## config.mk

```make
export PLATFORM = asap7
export DESIGN_NAME = block_collision
export DESIGN_NICKNAME = d
export VERILOG_FILES = /design/src/rtl/block_collision_pkg.sv /design/src/rtl/block_geom.sv /design/src/rtl/block_collision.sv
export SDC_FILE = /design/constraint.sdc
export NUM_CORES = 1
export LEC_CHECK = 0
export BUFFER_PORTS_ARGS = -buffer_cell BUFx2_ASAP7_75t_R
export CAP_MARGIN = 20
export CELL_PAD_IN_SITES_DETAIL_PLACEMENT = 2
export CELL_PAD_IN_SITES_GLOBAL_PLACEMENT = 2
export CORE_UTILIZATION = 39
export CORNER = BC
export CTS_BUF_LIST = BUFx8_ASAP7_75t_R
export CTS_CLUSTER_DIAMETER = 15
export CTS_CLUSTER_SIZE = 8
export DETAILED_ROUTE_END_ITERATION = 10
export GPL_ROUTABILITY_DRIVEN = 1
export GPL_TIMING_DRIVEN = 0
export PLACE_DENSITY = 0.81
export SETUP_SLACK_MARGIN = 40.0
export SLEW_MARGIN = 20
export SYNTH_ARGS = -nofsm -noshare
export SYNTH_HDL_FRONTEND = slang
export SYNTH_SLANG_ARGS = --single-unit
```

## constraint.sdc

```tcl
# times in ps, capacitances in fF
create_clock -name pclk -period 300 [get_ports pclk]
set_input_delay 30 -clock pclk [delete_from_list [all_inputs] [get_ports pclk]]
set_output_delay 30 -clock pclk [all_outputs]
set_load 5 [all_outputs]
```

## src/rtl/block_collision_pkg.sv

```systemverilog
// Shared board geometry and FSM encoding for the block-collision logic.
// The renderer imports the same constants so drawn and collided blocks agree.
package block_collision_pkg;

    localparam logic [10:0] X0        = 11'd100;
    localparam logic [10:0] X_PITCH   = 11'd160;
    localparam logic [10:0] Y0        = 11'd60;
    localparam logic [10:0] Y_PITCH   = 11'd70;
    localparam logic [10:0] B_WIDTH   = 11'd100;
    localparam logic [10:0] B_HEIGHT  = 11'd50;
    localparam logic [10:0] BALL_SIZE = 11'd10;
    localparam logic [10:0] BALL_HALF = BALL_SIZE >> 1;

    // Left edge of each block column
    localparam logic [10:0] HOR1 = X0;
    localparam logic [10:0] HOR2 = HOR1 + X_PITCH;
    localparam logic [10:0] HOR3 = HOR2 + X_PITCH;
    localparam logic [10:0] HOR4 = HOR3 + X_PITCH;

    // Top edge of each block row
    localparam logic [10:0] VER1 = Y0;
    localparam logic [10:0] VER2 = VER1 + Y_PITCH;
    localparam logic [10:0] VER3 = VER2 + Y_PITCH;
    localparam logic [10:0] VER4 = VER3 + Y_PITCH;

    localparam logic [3:0]  LAST_IDX = 4'd15;

    typedef enum logic [1:0] {
        IDLE   = 2'd0,
        SCAN   = 2'd1,
        REPORT = 2'd2
    } state_t;

endpackage

```

## src/rtl/block_geom.sv

```systemverilog
// Block geometry lookup: block index -> top-left corner, then a ball/block
// overlap test and a check whether the ball centre lies within the block's
// horizontal span (used to choose a vertical versus horizontal bounce).
module block_geom
    import block_collision_pkg::*;
(
    input  logic [3:0]  idx_i,
    input  logic [10:0] ball_x_i,
    input  logic [10:0] ball_y_i,
    output logic        overlap_o,
    output logic        cx_inside_o
);

    logic [10:0] bx0;
    logic [10:0] by0;
    logic [10:0] bx_end;
    logic [10:0] by_end;
    logic [10:0] ball_x_end;
    logic [10:0] ball_y_end;
    logic [10:0] cx;

    // Column/row to edge lookup from the shared constant tables
    always_comb begin
        bx0 = HOR1;
        by0 = VER1;
        case (idx_i[1:0])
            2'd0:    bx0 = HOR1;
            2'd1:    bx0 = HOR2;
            2'd2:    bx0 = HOR3;
            default: bx0 = HOR4;
        endcase
        case (idx_i[3:2])
            2'd0:    by0 = VER1;
            2'd1:    by0 = VER2;
            2'd2:    by0 = VER3;
            default: by0 = VER4;
        endcase
    end

    // Inclusive-range overlap of ball square and block rectangle
    always_comb begin
        bx_end      = bx0 + B_WIDTH;
        by_end      = by0 + B_HEIGHT;
        ball_x_end  = ball_x_i + BALL_SIZE - 11'd1;
        ball_y_end  = ball_y_i + BALL_SIZE - 11'd1;
        cx          = ball_x_i + BALL_HALF;
        overlap_o   = (ball_x_i <= bx_end) && (ball_x_end >= bx0) &&
                      (ball_y_i <= by_end) && (ball_y_end >= by0);
        cx_inside_o = (cx >= bx0) && (cx <= bx_end);
    end

endmodule

```

## src/rtl/block_collision.sv

```systemverilog
// Per-frame ball/block collision: latches the ball on frame_tick, scans the
// 16 blocks one per clock, destroys at most one block and pulses a bounce.
module block_collision
    import block_collision_pkg::*;
(
    input  logic        pclk,
    input  logic        reset,
    input  logic        frame_tick,
    input  logic        level_clear,
    input  logic [10:0] ball_x,
    input  logic [10:0] ball_y,
    output logic [15:0] blocks_out,
    output logic        hit,
    output logic        flip_x,
    output logic        flip_y,
    output logic        busy,
    output logic        all_cleared
);

    state_t      state_q;
    logic [3:0]  idx_q;
    logic [10:0] ball_x_q;
    logic [10:0] ball_y_q;
    logic        pend_q;
    logic [3:0]  pend_idx_q;
    logic        pend_flip_x_q;
    logic [15:0] blocks_q;
    logic        hit_q;
    logic        flip_x_q;
    logic        flip_y_q;
    logic        busy_q;
    logic        all_cleared_q;

    logic        overlap;
    logic        cx_inside;
    logic        candidate_d;

    block_geom u_geom (
        .idx_i       (idx_q),
        .ball_x_i    (ball_x_q),
        .ball_y_i    (ball_y_q),
        .overlap_o   (overlap),
        .cx_inside_o (cx_inside)
    );

    // First live overlapping block of this frame; destroyed blocks are transparent
    always_comb begin
        candidate_d = (state_q == SCAN) && overlap && !blocks_q[idx_q] && !pend_q;
    end

    // Scan FSM with registered mask, pulses and status
    always_ff @(posedge pclk) begin
        if (reset) begin
            state_q       <= IDLE;
            idx_q         <= 4'd0;
            ball_x_q      <= 11'd0;
            ball_y_q      <= 11'd0;
            pend_q        <= 1'b0;
            pend_idx_q    <= 4'd0;
            pend_flip_x_q <= 1'b0;
            blocks_q      <= 16'h0000;
            hit_q         <= 1'b0;
            flip_x_q      <= 1'b0;
            flip_y_q      <= 1'b0;
            busy_q        <= 1'b0;
            all_cleared_q <= 1'b0;
        end else begin
            hit_q         <= 1'b0;
            flip_x_q      <= 1'b0;
            flip_y_q      <= 1'b0;
            all_cleared_q <= (blocks_q == 16'hFFFF);
            if (level_clear) begin
                state_q  <= IDLE;
                idx_q    <= 4'd0;
                pend_q   <= 1'b0;
                blocks_q <= 16'h0000;
                busy_q   <= 1'b0;
            end else begin
                case (state_q)
                    IDLE: begin
                        if (frame_tick) begin
                            ball_x_q <= ball_x;
                            ball_y_q <= ball_y;
                            idx_q    <= 4'd0;
                            pend_q   <= 1'b0;
                            busy_q   <= 1'b1;
                            state_q  <= SCAN;
                        end
                    end
                    SCAN: begin
                        if (candidate_d) begin
                            pend_q        <= 1'b1;
                            pend_idx_q    <= idx_q;
                            pend_flip_x_q <= !cx_inside;
                        end
                        if (idx_q == LAST_IDX) begin
                            state_q <= REPORT;
                        end else begin
                            idx_q <= idx_q + 4'd1;
                        end
                    end
                    REPORT: begin
                        if (pend_q) begin
                            blocks_q[pend_idx_q] <= 1'b1;
                            hit_q                <= 1'b1;
                            flip_x_q             <= pend_flip_x_q;
                            flip_y_q             <= !pend_flip_x_q;
                        end
                        pend_q  <= 1'b0;
                        idx_q   <= 4'd0;
                        busy_q  <= 1'b0;
                        state_q <= IDLE;
                    end
                    default: begin
                        state_q <= IDLE;
                        busy_q  <= 1'b0;
                    end
                endcase
            end
        end
    end

    assign blocks_out  = blocks_q;
    assign hit         = hit_q;
    assign flip_x      = flip_x_q;
    assign flip_y      = flip_y_q;
    assign busy        = busy_q;
    assign all_cleared = all_cleared_q;

endmodule

```

==> impl_metrics.json, run 1 <==
{
  "ys_types": 41,
  "ys.flop_type": "DFFHQNx1",
  "ios": 47,
  "worst_pin_slew_ps": 55.87,
  "dp_slack_ps": 19.20,
  "postRouteAntennaNets": 0,
  "setup_tns_ps": 0,
  "syn_nets": 454,
  "drc": 0,
  "endpoint_kind": "flop",
  "cts_buffers": 5,
  "wl_per_cell_um": 2.444,
  "worstPathMaxFanout": 6,
  "timing.rr.start": "idx_q[1]$_SDFFE_PP0P_",
  "overflow": 0,
  "setup.worst_path.start": "idx_q[1]$_SDFFE_PP0P_",
  "power.leakage_nw": 42.33,
  "arrival_ps": 295,
  "placed_area_um2": 57.81,
  "drt-pass1-iter-count": 4,
  "final_cells": 577,
  "holdPathStages": 2,
  "viasPerCell": 7.406,
  "syn2layout_area_growth_pct": 17.36,
  "die_w_um": 13.56,
  "initialDrtViolationCount": 100,
  "endpoint": "pend_flip_x_q$_SDFFE_PP0P_",
  "slew-limit-headroom_pct": 82.54,
  "dp.cells": 557,
  "grt_pass1_wl_um": 2183,
  "rrSetupSlack_ps": 38,
  "dp_hpwl_um": 1062,
  "hold_violations": 0,
  "grt_usage_pct": 9.503,
  "async_flop_share_pct": 0,
  "ys_seq_elements": 55,
  "drive_gt1_share_pct": 47.87,
  "timing.final.ws_setup_ps": 38.13,
  "vdd_drop_max_uv": 5249,
  "pwr_density_cell_mw_per_mm2": 10220,
  "cts_tree": "built",
  "nets": 518,
  "diodes": 0,
  "wl_um": 1410,
  "final-max-slew-violation-count": 0,
  "period_minus_slack_ps": 261.9,
  "r2r_cells": 9,
  "grt_start_max_net_pins": 17,
  "maxCapViolCount": 0,
  "crit_type": "flop to flop",
  "period_share_pct": 87.29,
  "synth.avg_cell_area_um2": 0.1217,
  "clock_latency_ps": 39,
  "outcome": "completed",
  "cts.path.max_buffers": 2,
  "rows": 42,
  "grt_pass1_vias": 4206,
  "total_power_w": 0.0006248,
  "fin_skew_ps": 2.453,
  "coreArea_um2": 130.4,
  "syn_area_um2": 52.08,
  "portBuffers": 45,
  "ys_seq_area_share_pct": 30.80,
  "via_count": 4273,
  "cts.sinks": 55,
  "hp-class": "input pin to flop",
  "fp.dieH_um": 13.56,
  "syn_inst": 428,
  "worstPathRequired_ps": 333,
  "cp-start-kind": "flop",
  "ctsHoldBuffers": 0,
  "cts_root_buffer": "BUFx8",
  "setup_violations": 0,
  "gp_congestion": 0.5664,
  "fmax_mhz": 3819,
  "htree_levels": 2,
  "timing.rr.end": "pend_flip_x_q$_SDFFE_PP0P_",
  "ys.warnings.count": 1,
  "initial_core_util_pct": 39.93,
  "grt_setup_unrepaired": "yes",
  "cts.clk_slew.worst_paths_ps": 15,
  "die_area_um2": 183.7,
  "final_area_um2": 61.12
}
==> how the worst min path moves through the flow <==
stage	start	slack, ps	to
final	ball_y[0]	11	ball_y_q[0]$_SDFFE_PP0P_
after global routing	ball_y[3]	9	ball_y_q[3]$_SDFFE_PP0P_
after CTS	ball_y[0]	10	ball_y_q[0]$_SDFFE_PP0P_
after detailed placement	pend_flip_x_q$_SDFFE_PP0P_	42	flip_y$_SDFF_PP0_
after global placement	pend_flip_x_q$_SDFFE_PP0P_	40	flip_y$_SDFF_PP0_
after floorplan	reset	37	blocks_out[12]$_SDFFE_PP0P_
==> Yosys cell counts (all sizes together) (7+ instances only) <==
| cell type | count | area share, % |
|---|---|---|
| OR4 | 13 | 2.5 |
| OA21 | 24 | 4.7 |
| AND2 | 18 | 3.0 |
| INV | 52 | 4.4 |
| OAI21 | 7 | 1.6 |
| AO221 | 7 | 2.0 |
| OR3 | 17 | 2.9 |
| NAND2 | 33 | 5.5 |
| BUF | 34 | 5.2 |
| NOR2 | 15 | 2.5 |
| OR2 | 18 | 3.0 |
| AO21 | 21 | 3.5 |
| OA211 | 39 | 8.7 |
| DFFHQN | 55 | 31 |
| AO32 | 20 | 4.5 |
| AND3 | 7 | 1.2 |
==> per-layer routing <==
metal	vias up	track usage [%]	wire length, µm
M1	1678	-	-
M2	2384	21.32	571
M3	169	20.27	722
M4	42	1.899	77
M5	0	2.308	37
M6	0	0	0
M7	-	0	0
==> report_power, final <==
group | total, W | internal, W | switching, W
sequential | 0.000296 | 0.000288 | 0.00000818
combinational | 0.000126 | 0.0000652 | 0.0000611
clock | 0.000203 | 0.000108 | 0.0000950
total | 0.000625 | 0.000460 | 0.000164
==> layout make-up <==
class,count,area (µm²)
fillers,900,69.31
multi-input cells,288,31.46
flip-flops and latches,55,16.11
repair buffers,56,4.272
plain buffers,34,3.178
well taps,84,2.449
inverters,52,2.333
clock buffers,7,1.225
clock inverters,1,0.08748
==> cells by family (layout without fill, tap and decap cells) <==
kind of cell / count (synthesis) / count (layout) / synth area share, %
AO/OA/AOI/OAI: 139 / 140 / 31.75
XOR/XNOR: 7 / 7 / 2.156
adder cells (fa/ha/maj): 6 / 6 / 1.512
buffers and inverters: 86 / 150 / 9.546
flip-flops: 55 / 55 / 30.80
AND/OR/NAND/NOR: 135 / 135 / 24.24
==> flip-flops by register name, indices dropped and copies added (netlist names) <==
signal	cells
ball_x_q	11
idx_q	4
blocks_out	16
flip_x	1
pend_flip_x_q	1
busy	1
flip_y	1
hit	1
pend_q	1
state_q	2
ball_y_q	11
pend_idx_q	4
all_cleared	1
==> worst max-delay path, stage by stage (launching register included) <==
cell and delay [ps]:
DFFHQNx2 54, BUFx6f 21, NAND2x2 9, AO21x1 13, AND5x1 25, AND5x1 26, AND4x1 26, AND5x2 38
OA21x2 21, OA31x2 20
==> per-stage QoR <==
stage	hold WS (ps)	utilization, %
after floorplan	37.25	-
after global placement	40.46	44.32
after detailed placement	41.80	44.32
after CTS	9.805	46.56
after global routing	8.827	46.86
final	10.82	46.86
==> cells in the final DEF (no fill, tap or decap), drive strengths merged, types with 2 or more instances in the layout <==
| cell type | count |
|---|---|
| OA22 | 2 |
| OR3 | 17 |
| NAND2 | 33 |
| OA31 | 4 |
| XNOR2 | 6 |
| OA21 | 24 |
| AO221 | 7 |
| INV | 53 |
| AND4 | 6 |
| OA222 | 2 |
| AOI21 | 2 |
| AOI22 | 2 |
| OA211 | 39 |
| AO21 | 21 |
| NOR3 | 2 |
| OR2 | 18 |
| DFFHQN | 55 |
| NOR2 | 15 |
| OA33 | 4 |
| OAI21 | 7 |
| OR4 | 13 |
| AND5 | 4 |
| AND3 | 7 |
| AO32 | 20 |
| BUF | 97 |
| MAJ | 6 |
| AND2 | 18 |
==> what timing repair did <==
action,CTS,global route
endpoints found under the setup margin,5,5
gates resized for setup,18,14
endpoints found under the hold margin,0,0
pin swaps,6,7
cloned,2,0
setup buffers,10,0
Power figures use the tool's default switching activity.
==> run 2, diff against run 1 <==
- ABC_AREA: not set -> 1
==> impl_metrics.json, run 2 <==
{
  "cts.path.max_buffers": 2,
  "setup_tns_ps": 0,
  "initialDrtViolationCount": 88,
  "crit_top_cell": "NAND2x1",
  "pwr_density_cell_mw_per_mm2": 9394,
  "hp-class": "input pin to flop",
  "ys.warnings.count": 1,
  "grt_usage_pct": 8.794,
  "die_w_um": 14.13,
  "fin_util_pct": 45.91,
  "hold_violations": 0,
  "cp_top_family": "simple AND/OR/NAND/NOR gates",
  "fin_skew_ps": 4.493,
  "drive_gt1_share_pct": 34.40,
  "total_power_w": 0.0006198,
  "largest_reg_flops": 16,
  "wl_um": 1393,
  "seq_area_um2": 16.11,
  "grt_start_max_net_pins": 17,
  "syn_nets": 523,
  "cts.clk_slew.worst_paths_ps": 16,
  "ys_seq_area_share_pct": 27.96,
  "nFillCells": 991,
  "crit_type": "flop to flop",
  "ios": 47,
  "cts.sinks": 55,
  "yosysMostFrequentCell": "INVx1",
  "slew-limit-headroom_pct": 82.55,
  "synth_area_leader_cell": "DFFHQNx1",
  "arrival_ps": 290,
  "final_common_cell": "INVx1",
  "async_flop_share_pct": 0,
  "mostFrequentLayoutCells": "72 x INVx1, 58 x BUFx2, 53 x NAND2x1",
  "fp.dieH_um": 14.13,
  "grt_pass1_vias": 4569,
  "cts_buffers": 5,
  "grt_setup_unrepaired": "yes",
  "endpoint_kind": "flop",
  "diodes": 0,
  "viasPerCell": 6.924,
  "coreArea_um2": 143.7,
  "slowest_stage": "DFFHQNx2",
  "dp_hpwl_um": 1117,
  "cpPeakStageDelay_ps": 51,
  "postRouteAntennaNets": 0,
  "critPathBufInv": 3,
  "nets": 587,
  "syn_inst": 497,
  "power.leakage_nw": 42.87,
  "overflow": 0,
  "setup_violations": 0,
  "ys.flop_type": "DFFHQNx1",
  "worstPathRequired_ps": 338,
  "vdd_drop_max_uv": 2642,
  "gp_congestion": 0.5485,
  "syn_area_um2": 57.36,
  "wl_per_cell_um": 2.146,
  "synth.avg_cell_area_um2": 0.1154,
  "via_count": 4494,
  "maxCapViolCount": 0,
  "netlist_top_cells_area": "DFFHQNx1 28%, OAI21x1 8.9%, NAND2x1 8.5%",
  "multiInputGateArea_um2": 36.28,
  "worstPathMaxFanout": 10,
  "initial_core_util_pct": 39.92,
  "ys_seq_elements": 55,
  "drt-pass1-iter-count": 4,
  "worst_pin_slew_ps": 55.85,
  "whs_ps": 4.438,
  "period_share_pct": 84.06,
  "grt_pass1_wl_um": 2214,
  "fmax_mhz": 3965,
  "htree_levels": 2,
  "cp-start-kind": "flop",
  "drc": 0,
  "synthTopCellsByCount": "76 x INVx1, 56 x NAND2x1, 55 x DFFHQNx1",
  "portBuffers": 46,
  "clock_latency_ps": 41,
  "period_minus_slack_ps": 252.2,
  "crit_path_cell_trace": "INVx1 > BUFx6f > NAND2x1 > NAND2x1 > AO21x1 > AOI21x1 > OAI21x1 > NAND3x1 > INVx1 > NAND2x1 > NOR3x1 > NOR2x1 > NOR2x2",
  "syn2layout_area_growth_pct": 15.02,
  "cts_root_buffer": "BUFx8",
  "cts_tree": "built",
  "outcome": "completed",
  "final-max-slew-violation-count": 0,
  "ys_types": 30,
  "die_area_um2": 199.6,
  "synthDominantCellAreaShare_pct": 27.96,
  "rows": 44
}
## run 2: through the flow
| step | cell area [µm²] | cells | worst slack, ps |
|---|---|---|---|
| floorplan | 57.36 | 497 | 48.07 |
| global placement | 63.28 | 631 | 26.40 |
| detailed placement | 63.28 | 631 | 23.47 |
| CTS | 64.75 | 641 | 40.13 |
| global route | 65.97 | 649 | 37.68 |
| finish | 65.97 | 649 | 47.81 |
## run 2: power breakdown
part / switching [W] / leakage (nW) / internal [W]
clock: 0.0000975 / 0.875 / 0.0000800
sequential: 0.0000111 / 9.22 / 0.000287
combinational: 0.0000813 / 32.8 / 0.0000627
total: 0.000190 / 42.9 / 0.000430
## run 2: per-layer routing
layer	routed length, µm	GRT usage (%)	vias to the layer above
M7	0	0	-
M6	0	0	0
M5	40	2.196	0
M4	58	1.437	45
M3	723	19.34	155
M2	571	19.22	2523
M1	-	-	1771
## run 2: worst reg2reg max path, stage delays in order, from the launching register on
cell and delay (ps):
DFFHQNx2 51, INVx1 19, BUFx6f 22, NAND2x1 15, NAND2x1 8, AO21x1 19, AOI21x1 11, OAI21x1 12
NAND3x1 18, INVx1 10, NAND2x1 13, NOR3x1 24, NOR2x1 20, NOR2x2 11
## run 2: repair_timing
action | in CTS | in global routing
setup buffers | 3 | 8
hold buffers | 0 | 0
setup endpoints to repair | 5 | 5
resized for setup | 5 | 16
pin swaps | 2 | 3
## run 2: final timing paths
check	start	endpoint	slack (ps)	depth (start not counted)
worst max-delay path	idx_q[0]$_SDFFE_PP0P_	pend_idx_q[3]$_SDFFE_PP0P_	48	13
worst min-delay path	ball_y[6]	ball_y_q[6]$_SDFFE_PP0P_	4	2
worst max register to register	idx_q[0]$_SDFFE_PP0P_	pend_idx_q[3]$_SDFFE_PP0P_	48	13
worst min register to register	pend_flip_x_q$_SDFFE_PP0P_	flip_y$_SDFF_PP0_	39	1
## run 2: kinds of logic (layout without fill, tap and decap cells)
logic type | count (synthesis) | in the layout | share of synthesized area [%]
AND/OR/NAND/NOR | 172 | 172 | 29.49
AO/OA/AOI/OAI | 158 | 158 | 30.63
buffers and inverters | 103 | 167 | 9.405
flip-flops | 55 | 55 | 27.96
XOR/XNOR | 9 | 9 | 2.517
## run 2: layout make-up
cell class,count,share of cell area (%)
inverter,83,5.768
multi-input combinational,339,54.98
tap,88,3.890
clock inverter,2,0.2431
clock buffer,5,1.326
timing repair buffer,57,6.630
buffer,20,2.740
sequential,55,24.42
